<file path="config.mk">
export PLATFORM = ihp-sg13g2
export DESIGN_NAME = cpu_memory
export DESIGN_NICKNAME = d
export VERILOG_FILES = /design/src/rtl/cpu_memory.sv
export SDC_FILE = /design/constraint.sdc
export NUM_CORES = 1
export LEC_CHECK = 0
export BUFFER_PORTS_ARGS = -buffer_cell sg13g2_buf_2
export CAP_MARGIN = 40
export CORE_UTILIZATION = 45
export DETAILED_ROUTE_END_ITERATION = 10
export PLACE_DENSITY = 0.72
export SLEW_MARGIN = 5
export SYNTH_ARGS = -nofsm -noshare
export SYNTH_HDL_FRONTEND = slang
export SYNTH_SLANG_ARGS = --single-unit
</file>
<file path="constraint.sdc">
create_clock -name clk_i -period 1.8 [get_ports clk_i]
set_clock_uncertainty 0.15 [all_clocks]
set_input_delay 0.36 -clock clk_i [delete_from_list [all_inputs] [get_ports clk_i]]
set_output_delay 0.36 -clock clk_i [all_outputs]
set_load 0.005 [all_outputs]
</file>
<file path="src/rtl/cpu_memory.sv">
// cpu_memory: memory stage of the mox125 pipeline.
// Takes execute results, performs loads/stores over a 16-bit big-endian
// Wishbone master (32-bit accesses split into two beats) and forwards
// register results to writeback. stall_o holds upstream while a bus
// access is in flight.
//
// Ports:
//   clk_i, rst_i            clock, synchronous active-low reset
//   valid_i, mem_rd_i, mem_wr_i, mem_size_i, memory_address_i, mem_data_i
//                           instruction from execute
//   reg*_result_i, register*_write_index_i, register_we*_i
//                           passthroughs to writeback
//   stall_o                 upstream must hold
//   dmem_*                  Wishbone master (sel bit1 = [15:8])
//   valid_o, load_o, load_data_o, passthrough outputs   to writeback
//   align_fault_o           only with CPU_MEMORY_ALIGN_CHECK_EN defined
//
// Optional feature: define CPU_MEMORY_ALIGN_CHECK_EN to reject misaligned
// short/long accesses instead of silently aligning them.
//
// state | meaning
// IDLE  | no bus access, accepting instructions
// BEAT0 | first (or only) bus beat in flight
// BEAT1 | second beat of a long access in flight
module cpu_memory #(
  parameter int ADDR_W = 32
) (
  input  logic              clk_i,
  input  logic              rst_i,
  input  logic              valid_i,
  input  logic              mem_rd_i,
  input  logic              mem_wr_i,
  input  logic [1:0]        mem_size_i,
  input  logic [ADDR_W-1:0] memory_address_i,
  input  logic [31:0]       mem_data_i,
  input  logic [31:0]       reg0_result_i,
  input  logic [31:0]       reg1_result_i,
  input  logic [3:0]        register0_write_index_i,
  input  logic [3:0]        register1_write_index_i,
  input  logic              register_wea_i,
  input  logic              register_web_i,
  output logic              stall_o,
  output logic [ADDR_W-1:0] dmem_address_o,
  output logic [15:0]       dmem_data_o,
  input  logic [15:0]       dmem_data_i,
  output logic [1:0]        dmem_sel_o,
  output logic              dmem_cyc_o,
  output logic              dmem_stb_o,
  output logic              dmem_we_o,
  input  logic              dmem_ack_i,
`ifdef CPU_MEMORY_ALIGN_CHECK_EN
  output logic              align_fault_o,
`endif
  output logic              valid_o,
  output logic              load_o,
  output logic [31:0]       load_data_o,
  output logic [31:0]       reg0_result_o,
  output logic [31:0]       reg1_result_o,
  output logic [3:0]        register0_write_index_o,
  output logic [3:0]        register1_write_index_o,
  output logic              register_wea_o,
  output logic              register_web_o
);

  typedef enum logic [1:0] {IDLE, BEAT0, BEAT1} state_t;

  state_t state_q, state_d;

  // Instruction latched at acceptance, replayed to writeback on completion
  logic        is_load_q, is_long_q, is_byte_q, byte_odd_q;
  logic [15:0] wdata_lo_q, hi_q;
  logic [31:0] res0_q, res1_q;
  logic [3:0]  idx0_q, idx1_q;
  logic        wea_q, web_q;

  logic              mem_op, is_long_in, is_byte_in, misalign;
  logic [ADDR_W-1:0] beat0_addr;
  logic [1:0]        beat0_sel;
  logic [15:0]       beat0_data;
  logic [31:0]       done_data;

  assign stall_o = (state_q != IDLE);

  always_comb begin
    mem_op     = mem_rd_i | mem_wr_i;
    is_long_in = mem_size_i[1];
    is_byte_in = (mem_size_i == 2'b00);
    misalign   = 1'b0;
`ifdef CPU_MEMORY_ALIGN_CHECK_EN
    misalign   = !is_byte_in && (memory_address_i[0] || (is_long_in && memory_address_i[1]));
`endif
    beat0_addr = is_byte_in ? memory_address_i : {memory_address_i[ADDR_W-1:1], 1'b0};
    beat0_sel  = 2'b11;
    beat0_data = mem_data_i[15:0];
    if (is_byte_in) begin
      // big-endian: even byte address lives on the high lane
      beat0_sel  = memory_address_i[0] ? 2'b01 : 2'b10;
      beat0_data = {mem_data_i[7:0], mem_data_i[7:0]};
    end else if (is_long_in) begin
      beat0_data = mem_data_i[31:16];
    end
    done_data = 32'h0;
    if (is_load_q) begin
      if (is_byte_q)      done_data = {24'h0, byte_odd_q ? dmem_data_i[7:0] : dmem_data_i[15:8]};
      else if (is_long_q) done_data = {hi_q, dmem_data_i};
      else                done_data = {16'h0, dmem_data_i};
    end
  end

  always_comb begin
    state_d = state_q;
    case (state_q)
      IDLE:    if (valid_i && mem_op && !misalign) state_d = BEAT0;
      BEAT0:   if (dmem_ack_i) state_d = is_long_q ? BEAT1 : IDLE;
      BEAT1:   if (dmem_ack_i) state_d = IDLE;
      default: state_d = IDLE;
    endcase
  end

  always_ff @(posedge clk_i) begin
    if (!rst_i) state_q <= IDLE;
    else        state_q <= state_d;
  end

  always_ff @(posedge clk_i) begin
    if (!rst_i) begin
      dmem_address_o <= '0;
      dmem_data_o <= '0;
      dmem_sel_o <= '0;
      dmem_cyc_o <= 1'b0;
      dmem_stb_o <= 1'b0;
      dmem_we_o <= 1'b0;
      valid_o <= 1'b0;
      load_o <= 1'b0;
      load_data_o <= '0;
      reg0_result_o <= '0;
      reg1_result_o <= '0;
      register0_write_index_o <= '0;
      register1_write_index_o <= '0;
      register_wea_o <= 1'b0;
      register_web_o <= 1'b0;
`ifdef CPU_MEMORY_ALIGN_CHECK_EN
      align_fault_o <= 1'b0;
`endif
      is_load_q <= 1'b0;
      is_long_q <= 1'b0;
      is_byte_q <= 1'b0;
      byte_odd_q <= 1'b0;
      wdata_lo_q <= '0;
      hi_q <= '0;
      res0_q <= '0;
      res1_q <= '0;
      idx0_q <= '0;
      idx1_q <= '0;
      wea_q <= 1'b0;
      web_q <= 1'b0;
    end else begin
      valid_o <= 1'b0;
`ifdef CPU_MEMORY_ALIGN_CHECK_EN
      align_fault_o <= 1'b0;
`endif
      case (state_q)
        IDLE: if (valid_i) begin
          if (!mem_op || misalign) begin
            reg0_result_o <= reg0_result_i;
            reg1_result_o <= reg1_result_i;
            register0_write_index_o <= register0_write_index_i;
            register1_write_index_o <= register1_write_index_i;
            register_wea_o <= register_wea_i && !misalign;
            register_web_o <= register_web_i && !misalign;
            valid_o <= 1'b1;
            load_o <= 1'b0;
`ifdef CPU_MEMORY_ALIGN_CHECK_EN
            align_fault_o <= misalign;
`endif
          end else begin
            is_load_q <= mem_rd_i;
            is_long_q <= is_long_in;
            is_byte_q <= is_byte_in;
            byte_odd_q <= memory_address_i[0];
            wdata_lo_q <= mem_data_i[15:0];
            res0_q <= reg0_result_i;
            res1_q <= reg1_result_i;
            idx0_q <= register0_write_index_i;
            idx1_q <= register1_write_index_i;
            wea_q <= register_wea_i;
            web_q <= register_web_i;
            dmem_address_o <= beat0_addr;
            dmem_sel_o <= beat0_sel;
            dmem_data_o <= beat0_data;
            dmem_cyc_o <= 1'b1;
            dmem_stb_o <= 1'b1;
            dmem_we_o <= mem_wr_i && !mem_rd_i;
          end
        end
        BEAT0, BEAT1: if (dmem_ack_i) begin
          if (state_q == BEAT0 && is_long_q) begin
            hi_q <= dmem_data_i;
            dmem_address_o <= dmem_address_o + ADDR_W'(2);
            dmem_data_o <= wdata_lo_q;
          end else begin
            dmem_cyc_o <= 1'b0;
            dmem_stb_o <= 1'b0;
            dmem_we_o <= 1'b0;
            valid_o <= 1'b1;
            load_o <= is_load_q;
            load_data_o <= done_data;
            reg0_result_o <= res0_q;
            reg1_result_o <= res1_q;
            register0_write_index_o <= idx0_q;
            register1_write_index_o <= idx1_q;
            register_wea_o <= wea_q;
            register_web_o <= web_q;
          end
        end
        default: ;
      endcase
    end
  end

endmodule

</file>
==> flow_summary.yaml, run 1 <==
status:
  status: "finished, final reports clean"
timing:
  finalSetupViolations: 0
  drv_fanout: 0
  final_hold_viol_count: 0
  rsz0062_at_grt: "false"
  fmax_mhz: 616
  whs_ps: 75.5
  relSlewSlack_pct: 87.2
  timing.setup.tns_ps: 0
  worst_pin_slew_ps: 322
  finalCritPeriodShare_pct: 90.3
  slew_violations: 0
  period_minus_slack_ps: 1620
floorplanning:
  ios: 324
  fp.dieW_um: 272
  taps: 0
  dieArea_um2: 74000
  rows: 62
  core_um2: 55500
  initial_core_util_pct: 45.6
  die_h_um: 272
routing:
  first_iter_violations: 781
  wl_metal2_um: 31600
  drcViolationCount: 0
  firstDrtPassIters: 5
  wire_per_inst_um: 26.3
  wl_metal3_um: 25800
  wl_um: 59000
  via_per_inst: 5.50
  metal4_length_um: 1610
  top_layer: "Metal4"
  dr_total_vias: 12300
  postRouteAntennaNets: 0
logic_synthesis:
  synthMuxAreaShare_pct: 6.53
  synthDistinctLibCells: 34
  synth_warnings: 1
  ys_seq_elements: 272
  synth-xor-area-share_pct: 0.115
  ys_seq_area_share_pct: 52.7
  syn_inst: 1528
  synth_compound_area_share_pct: 10.4
  synth-simple-area-share_pct: 24.4
  yosysTopAreaCell: "dfrbpq_1"
  synth.cell_area_um2: 25300
  synth_comb_area_leader: "simple AND/OR/NAND/NOR gates"
  ys.flop_type: "dfrbpq_1"
  synth_area_leaders: "dfrbpq_1, nand2_1, mux2_1"
  synth.most_common_cell: "nand2_1"
  yosys-top-cells-count: "nand2_1, dfrbpq_1, a21oi_1, nor2_1, mux2_1"
  synth_top_area_share_pct: 52.7
  avgSynthCellArea_um2: 16.5
pwr:
  p_sw_share_pct: 18.0
  power.switching_w: 0.00284
  comb_power_share_pct: 9.7
  powerDensity_nw_per_um2: 484
  p_leak_nw: 1610
  power_frac_seq_pct: 55.9
  peakVddDrop_v: 0.00927
  cell_internal_pwr_w: 0.0129
  p_clk_share_pct: 34.4
  total_power_w: 0.0158
global_routing:
  grt_pass1_vias: 12700
  antenna_found_initial: 0
  grt_overflow: 0
  grt_usage_pct: 10.1
  grt_max_degree: 9
  grt_pass1_wl_um: 89200
critical_path:
  required_ps: 1820
  crit_type: "register to register"
  worstSetupEndpointType: "register"
  cp.arrival_ps: 1650
  cp_max_fo: 8
  critPathLaunchType: "register"
run:
  maxCapViolations: 0
finish:
  areaGrowthSynthToFinish_pct: 29.1
  nets: 2397
  drive_above_1_share_pct: 20.2
  fillers: 2990
  diodes: 0
cts:
  clk_pin_slew_ps: 30
  cts_tree: "built"
  h-tree-depth: 3
  cts_buffer_depth: 3
  hold_buffers: 0
  clock-root-buffer: "buf_8"
  cts_inserted_buffers: 43
  insertion_delay_ps: 310
  cts_sinks: 272
place:
  port_buffers: 323
  dpl.hpwl_um: 48000
  place_congestion: 0.508
min_path:
  hold_path_class: "primary input to register"
==> path summary, 6_finish.rpt <==
| kind | start | end | slack, ps | cells past startpoint |
|---|---|---|---|---|
| setup / recovery | state_q[1] | reg0_result_o[1] | 180 | 9 |
| hold / removal | reg1_result_i[11] | res1_q[11] | 80 | 3 |
| setup reg to reg | state_q[1] | reg0_result_o[1] | 180 | 9 |
| hold reg to reg | load_data_o[16] | load_data_o[16] | 140 | 2 |
==> critical path, cell delays in order, from the launching register on <==
cell	delay [ps]
dfrbpq_1	200
nand2b_1	160
o21ai_1	200
a22oi_1	180
buf_8	140
buf_8	90
buf_1	70
buf_1	120
nor2b_1	100
nor3_2	90
==> registers in the layout (all words and copies together), names as in the netlist, 2 cells and up <==
| register | cells |
|---|---|
| dmem_address_o | 32 |
| load_data_o | 32 |
| reg0_result_o | 32 |
| reg1_result_o | 32 |
| res0_q | 32 |
| res1_q | 32 |
| dmem_data_o | 16 |
| hi_q | 16 |
| wdata_lo_q | 16 |
| idx0_q | 4 |
| idx1_q | 4 |
| register0_write_index_o | 4 |
| register1_write_index_o | 4 |
| dmem_sel_o | 2 |
| state_q | 2 |
==> layer usage <==
| metal | track usage, % | vias up |
|---|---|---|
| Metal1 | - | 6523 |
| Metal2 | 25.2 | 5503 |
| Metal3 | 16.2 | 279 |
| Metal4 | 0.0522 | 0 |
| Metal5 | 0 | - |
==> kinds of logic after synthesis <==
kind of cell,after synthesis
DFF,272
xor gates and xnor gates,2
muxes,91
and+or+nand+nor,724
buffers and inverters,162
AOI/OAI and AO/OA,276
other,1
==> layout make-up <==
cell class                 instances  area [um2]  area share [%]
clock buffer                      49        2030            6.21
sequential                       272       13300            40.8
tie                              272        1970            6.05
timing repair buffer             531        4710            14.4
inverter                          22         122           0.372
multi-input combinational       1093       10500            32.1
==> stage by stage <==
stage               instances  worst slack, ps  utilization (%)  cell area, um2
floorplan                1799              367                -           27300
global placement         2189             87.0             55.2           30600
detailed placement       2189             5.13             55.2           30600
CTS                      2238              181             58.8           32600
global route             2239             54.9             58.9           32600
finish                   2239              175             58.9           32600
==> power by group through the flow <==
stage	Combinational [W]	Clock, W	Sequential, W
after floorplan	0.000904	0	0.00884
after global placement	0.00149	0	0.00888
after detailed placement	0.00152	0	0.00889
after CTS	0.00153	0.00550	0.00882
after global routing	0.00170	0.00573	0.00885
final	0.00153	0.00544	0.00882
==> layout by cell type (no fill, tap or decap), types with 5 or more instances in the layout <==
cell / instances
a21oi_1: 176
buf_8: 20
nor4_2: 5
o21ai_1: 72
and2_1: 16
tiehi: 272
nand3_1: 45
nand2b_1: 14
buf_16: 40
a221oi_1: 19
nor3_1: 75
mux2_1: 91
and4_1: 8
nor4_1: 6
buf_2: 358
dfrbpq_1: 272
nand4_1: 10
inv_1: 21
nor2_1: 121
nor2b_1: 89
nor3_2: 21
and3_1: 8
buf_1: 158
a22oi_1: 6
nand2_1: 292
==> repair_timing <==
action | 4_1_cts | 5_1_grt
gates resized for setup | 0 | 0
setup buffers | 0 | 1
endpoints found under the setup margin | 0 | 2
No activity file was read; power rests on OpenSTA's default activity.
==> inputs of run 2 (changes only) <==
--- a/config.mk
+++ b/config.mk
@@ -7,9 +7,11 @@
 export LEC_CHECK = 0
 export BUFFER_PORTS_ARGS = -buffer_cell sg13g2_buf_2
 export CAP_MARGIN = 40
-export CORE_UTILIZATION = 45
+export CELL_PAD_IN_SITES_DETAIL_PLACEMENT = 1
+export CELL_PAD_IN_SITES_GLOBAL_PLACEMENT = 1
+export CORE_UTILIZATION = 44
 export DETAILED_ROUTE_END_ITERATION = 10
-export PLACE_DENSITY = 0.72
+export PLACE_DENSITY = 0.94
 export SLEW_MARGIN = 5
 export SYNTH_ARGS = -nofsm -noshare
 export SYNTH_HDL_FRONTEND = slang
==> flow_summary.yaml, run 2 (synthesis results as in run 1) <==
cts:
  insertion_delay_ps: 310
  cts_tree: "built"
  h-tree-depth: 3
  clk_pin_slew_ps: 30
  clock-root-buffer: "buf_8"
  cts_sinks: 272
  cts_buffer_depth: 3
  cts_inserted_buffers: 43
  hold_buffers: 0
global_routing:
  grt_usage_pct: 12.0
  antenna_found_initial: 0
  grt_max_degree: 9
  grt_pass1_vias: 13900
  grt_pass1_wl_um: 107000
  grt_overflow: 0
floorplanning:
  fp.dieW_um: 275
  core_um2: 56900
  taps: 0
  dieArea_um2: 75500
  die_h_um: 275
  initial_core_util_pct: 44.4
  ios: 324
  rows: 63
timing:
  period_minus_slack_ps: 1740
  fin_ws_ps: 57.8
  drv_fanout: 0
  final_hold_viol_count: 0
  finalCritPeriodShare_pct: 96.8
  slew_violations: 0
  relSlewSlack_pct: 87.9
  finalSetupViolations: 0
  timing.setup.tns_ps: 0
  fmax_mhz: 574
  worst_pin_slew_ps: 303
pwr:
  powerDensity_nw_per_um2: 487
  peakVddDrop_v: 0.00775
  p_leak_nw: 1450
routing:
  firstDrtPassIters: 5
  wl_um: 70900
  via_per_inst: 5.86
  dr_total_vias: 13200
  postRouteAntennaNets: 0
  first_iter_violations: 822
  drcViolationCount: 0
  wire_per_inst_um: 31.4
critical_path:
  cp.arrival_ps: 1780
  cp_max_fo: 8
  worstSetupEndpointType: "register"
  critPathLaunchType: "register"
  required_ps: 1840
  crit_type: "register to register"
place:
  dpl.hpwl_um: 55600
  post-place-ws_ps: -217
  port_buffers: 323
  place_congestion: 0.572
status:
  status: "finished, final reports clean"
finish:
  fillers: 3883
  diodes: 0
  final_common_cell: "buf_2"
  nets: 2412
  drive_above_1_share_pct: 20.3
  final_cell_mix: "buf_2, nand2_1, tiehi"
  areaGrowthSynthToFinish_pct: 29.8
min_path:
  hold_path_class: "primary input to register"
run:
  maxCapViolations: 0
-- run 2: metal layers --
layer / wire (um) / GRT usage [%] / share of wire, % / vias up
Metal5: 2 / 0 / 0.0028 / -
Metal4: 2410 / 0.571 / 3.4 / 2
Metal3: 28600 / 17.1 / 40 / 343
Metal2: 39900 / 31.9 / 56 / 6300
Metal1: - / - / - / 6562
-- run 2: what timing repair did --
item | 4_1_cts | 5_1_grt
setup endpoints to repair | 14 | 107
setup buffers | 5 | 2
gates resized for setup | 2 | 13
pin swaps | 3 | 5
hold endpoints to repair | 0 | 0
-- run 2: per-stage QoR --
step	cell area, um2	instances	total power (W)	util (%)	hold slack [ps]
2_1_floorplan	27300	1799	0.00974	-	127
3_3_place_gp	30700	2196	0.0104	53.9	134
3_5_place_dp	30700	2198	0.0105	53.9	138
4_1_cts	32800	2252	0.0160	57.6	51.4
5_1_grt	32800	2254	0.0164	57.7	50.6
6_report	32800	2254	0.0160	57.7	85.2
-- run 2: where the power goes --
group	internal, W	total (W)	switching [W]
clock	0.00358	0.00550	0.00192
combinational	0.000725	0.00165	0.000923
sequential	0.00866	0.00884	0.000179
total	0.0130	0.0160	0.00302
-- run 2: final timing paths --
| check | startpoint | to | slack, ps | depth (start not counted) |
|---|---|---|---|---|
| worst max register to register | state_q[0] | dmem_address_o[4] | 60 | 9 |
| worst max-delay path | state_q[0] | dmem_address_o[4] | 60 | 9 |
| worst min register to register | load_data_o[13] | load_data_o[13] | 140 | 2 |
| worst min-delay path | reg0_result_i[18] | res0_q[18] | 90 | 3 |
-- run 2: final cells by class --
type | instances | area [um2] | share of cell area (%)
timing repair buffer | 546 | 4890 | 14.9
inverter | 22 | 122 | 0.370
sequential | 272 | 13300 | 40.6
tie | 272 | 1970 | 6.01
multi-input combinational | 1093 | 10500 | 31.9
clock buffer | 49 | 2030 | 6.18
-- run 2: critical path, cell delays in order, from the launching register on --
cell	delay, ps
dfrbpq_2	220
nor2_2	110
buf_4	140
nand3b_1	150
buf_1	180
a21o_1	180
buf_8	110
buf_1	130
o21ai_1	170
a21oi_1	90
==> inputs of run 3 (changes only) <==
--- a/config.mk
+++ b/config.mk
@@ -9,6 +9,7 @@
 export CAP_MARGIN = 40
 export CELL_PAD_IN_SITES_DETAIL_PLACEMENT = 1
 export CELL_PAD_IN_SITES_GLOBAL_PLACEMENT = 1
+export CORE_MARGIN = 17
 export CORE_UTILIZATION = 44
 export DETAILED_ROUTE_END_ITERATION = 10
 export PLACE_DENSITY = 0.94
==> flow_summary.yaml, run 3 (synthesis results as in run 1) <==
cts:
  insertion_delay_ps: 300
  hold_buffers: 0
  clock-root-buffer: "buf_8"
  cts_tree: "built"
  h-tree-depth: 3
  cts_inserted_buffers: 43
  clk_pin_slew_ps: 30
  cts_sinks: 272
  cts_buffer_depth: 3
timing:
  fin_ws_ps: 102
  fmax_mhz: 589
  final_hold_viol_count: 0
  whs_ps: 87.9
  slew_violations: 0
  finalSetupViolations: 0
  finalCritPeriodShare_pct: 94.3
  drv_fanout: 0
  period_minus_slack_ps: 1700
  timing.setup.tns_ps: 0
  worst_pin_slew_ps: 384
  relSlewSlack_pct: 84.7
global_routing:
  grt_overflow: 0
  grt_usage_pct: 11.8
  grt_pass1_wl_um: 105000
  antenna_found_initial: 0
  grt_pass1_vias: 13800
  grt_max_degree: 9
routing:
  drcViolationCount: 0
  postRouteAntennaNets: 0
  firstDrtPassIters: 5
  first_iter_violations: 908
  dr_total_vias: 13100
  wl_um: 69500
  wire_per_inst_um: 31.0
  via_per_inst: 5.85
finish:
  fillers: 3823
  drive_above_1_share_pct: 20.2
  nets: 2398
  regArea_um2: 13300
  multi_input_area_um2: 10500
  diodes: 0
  final_cell_mix: "buf_2, nand2_1, dfrbpq_1, tiehi, a21oi_1"
  areaGrowthSynthToFinish_pct: 29.4
  final_common_cell: "buf_2"
floorplanning:
  rows: 62
  core_um2: 56000
  die_h_um: 274
  dieArea_um2: 74900
  fp.dieW_um: 274
  ios: 324
  taps: 0
  initial_core_util_pct: 45.1
critical_path:
  crit_type: "register to register"
  critPathLaunchType: "register"
  worstSetupEndpointType: "register"
  cp_max_fo: 8
  required_ps: 1820
  cp.arrival_ps: 1720
place:
  port_buffers: 323
  dpl.hpwl_um: 53800
  place_congestion: 0.575
  post-place-ws_ps: -52.2
pwr:
  powerDensity_nw_per_um2: 486
  p_leak_nw: 1400
  peakVddDrop_v: 0.0161
status:
  status: "finished, final reports clean"
min_path:
  hold_path_class: "primary input to register"
run:
  maxCapViolations: 0
-- run 3: changes by cell type in the layout (fill, tap and decap cells not counted) --
cell      change
dfrbpq_2      -2
and4_2        -2
and4_1        +2
buf_2         -2
dfrbpq_1      +2
buf_4         +1
buf_1        -13
-- run 3: what timing repair did --
item | in CTS | in global routing
setup buffers | 0 | 5
gates resized for setup | 0 | 3
setup endpoints to repair | 0 | 69
-- run 3: worst paths after layout --
| kind | depth (start not counted) | from | endpoint | slack [ps] |
|---|---|---|---|---|
| worst max-delay path | 10 | state_q[0] | dmem_data_o[5] | 100 |
| worst min-delay path | 3 | reg1_result_i[10] | res1_q[10] | 90 |
| worst max register to register | 10 | state_q[0] | dmem_data_o[5] | 100 |
| worst min register to register | 2 | load_o | load_o | 140 |
-- run 3: cell type report --
cell class	count	share of cell area [%]
Sequential cell	272	40.7
Inverter	22	0.372
Clock buffer	49	6.19
Timing Repair Buffer	532	14.6
Tie cell	272	6.03
Multi-Input combinational cell	1093	32.0
-- run 3: routing by layer --
layer   GRT usage, %  routed length (um)  up-vias  share of wire (%)
Metal1             -                   -     6526                  -
Metal2          31.4               38900     6223                 56
Metal4         0.289                2490        4                3.6
Metal5             0                  32        -              0.046
Metal3          17.1               28000      342                 40
-- run 3: metrics by stage --
step | total power (W) | cell area (um2) | utilization (%) | instances
3_3_place_gp | 0.0104 | 30600 | 54.7 | 2186
3_5_place_dp | 0.0105 | 30600 | 54.7 | 2186
4_1_cts | 0.0159 | 32700 | 58.3 | 2235
6_report | 0.0159 | 32700 | 58.4 | 2240
5_1_grt | 0.0163 | 32700 | 58.4 | 2240
2_1_floorplan | 0.00974 | 27300 | - | 1799
-- run 3: power by group --
part           total [W]  internal, W  switching, W
clock            0.00544      0.00358       0.00186
sequential       0.00884      0.00866      0.000176
combinational    0.00162     0.000717      0.000900
total             0.0159       0.0130       0.00294
-- run 3: critical path: stages (launching register included) --
cell and delay [ps]:
dfrbpq_1 240, buf_1 150, buf_2 150, xor2_1 160, buf_8 120, buf_2 100
buf_1 150, nand2_1 100, o21ai_1 60, nand2_1 90, a21oi_1 80
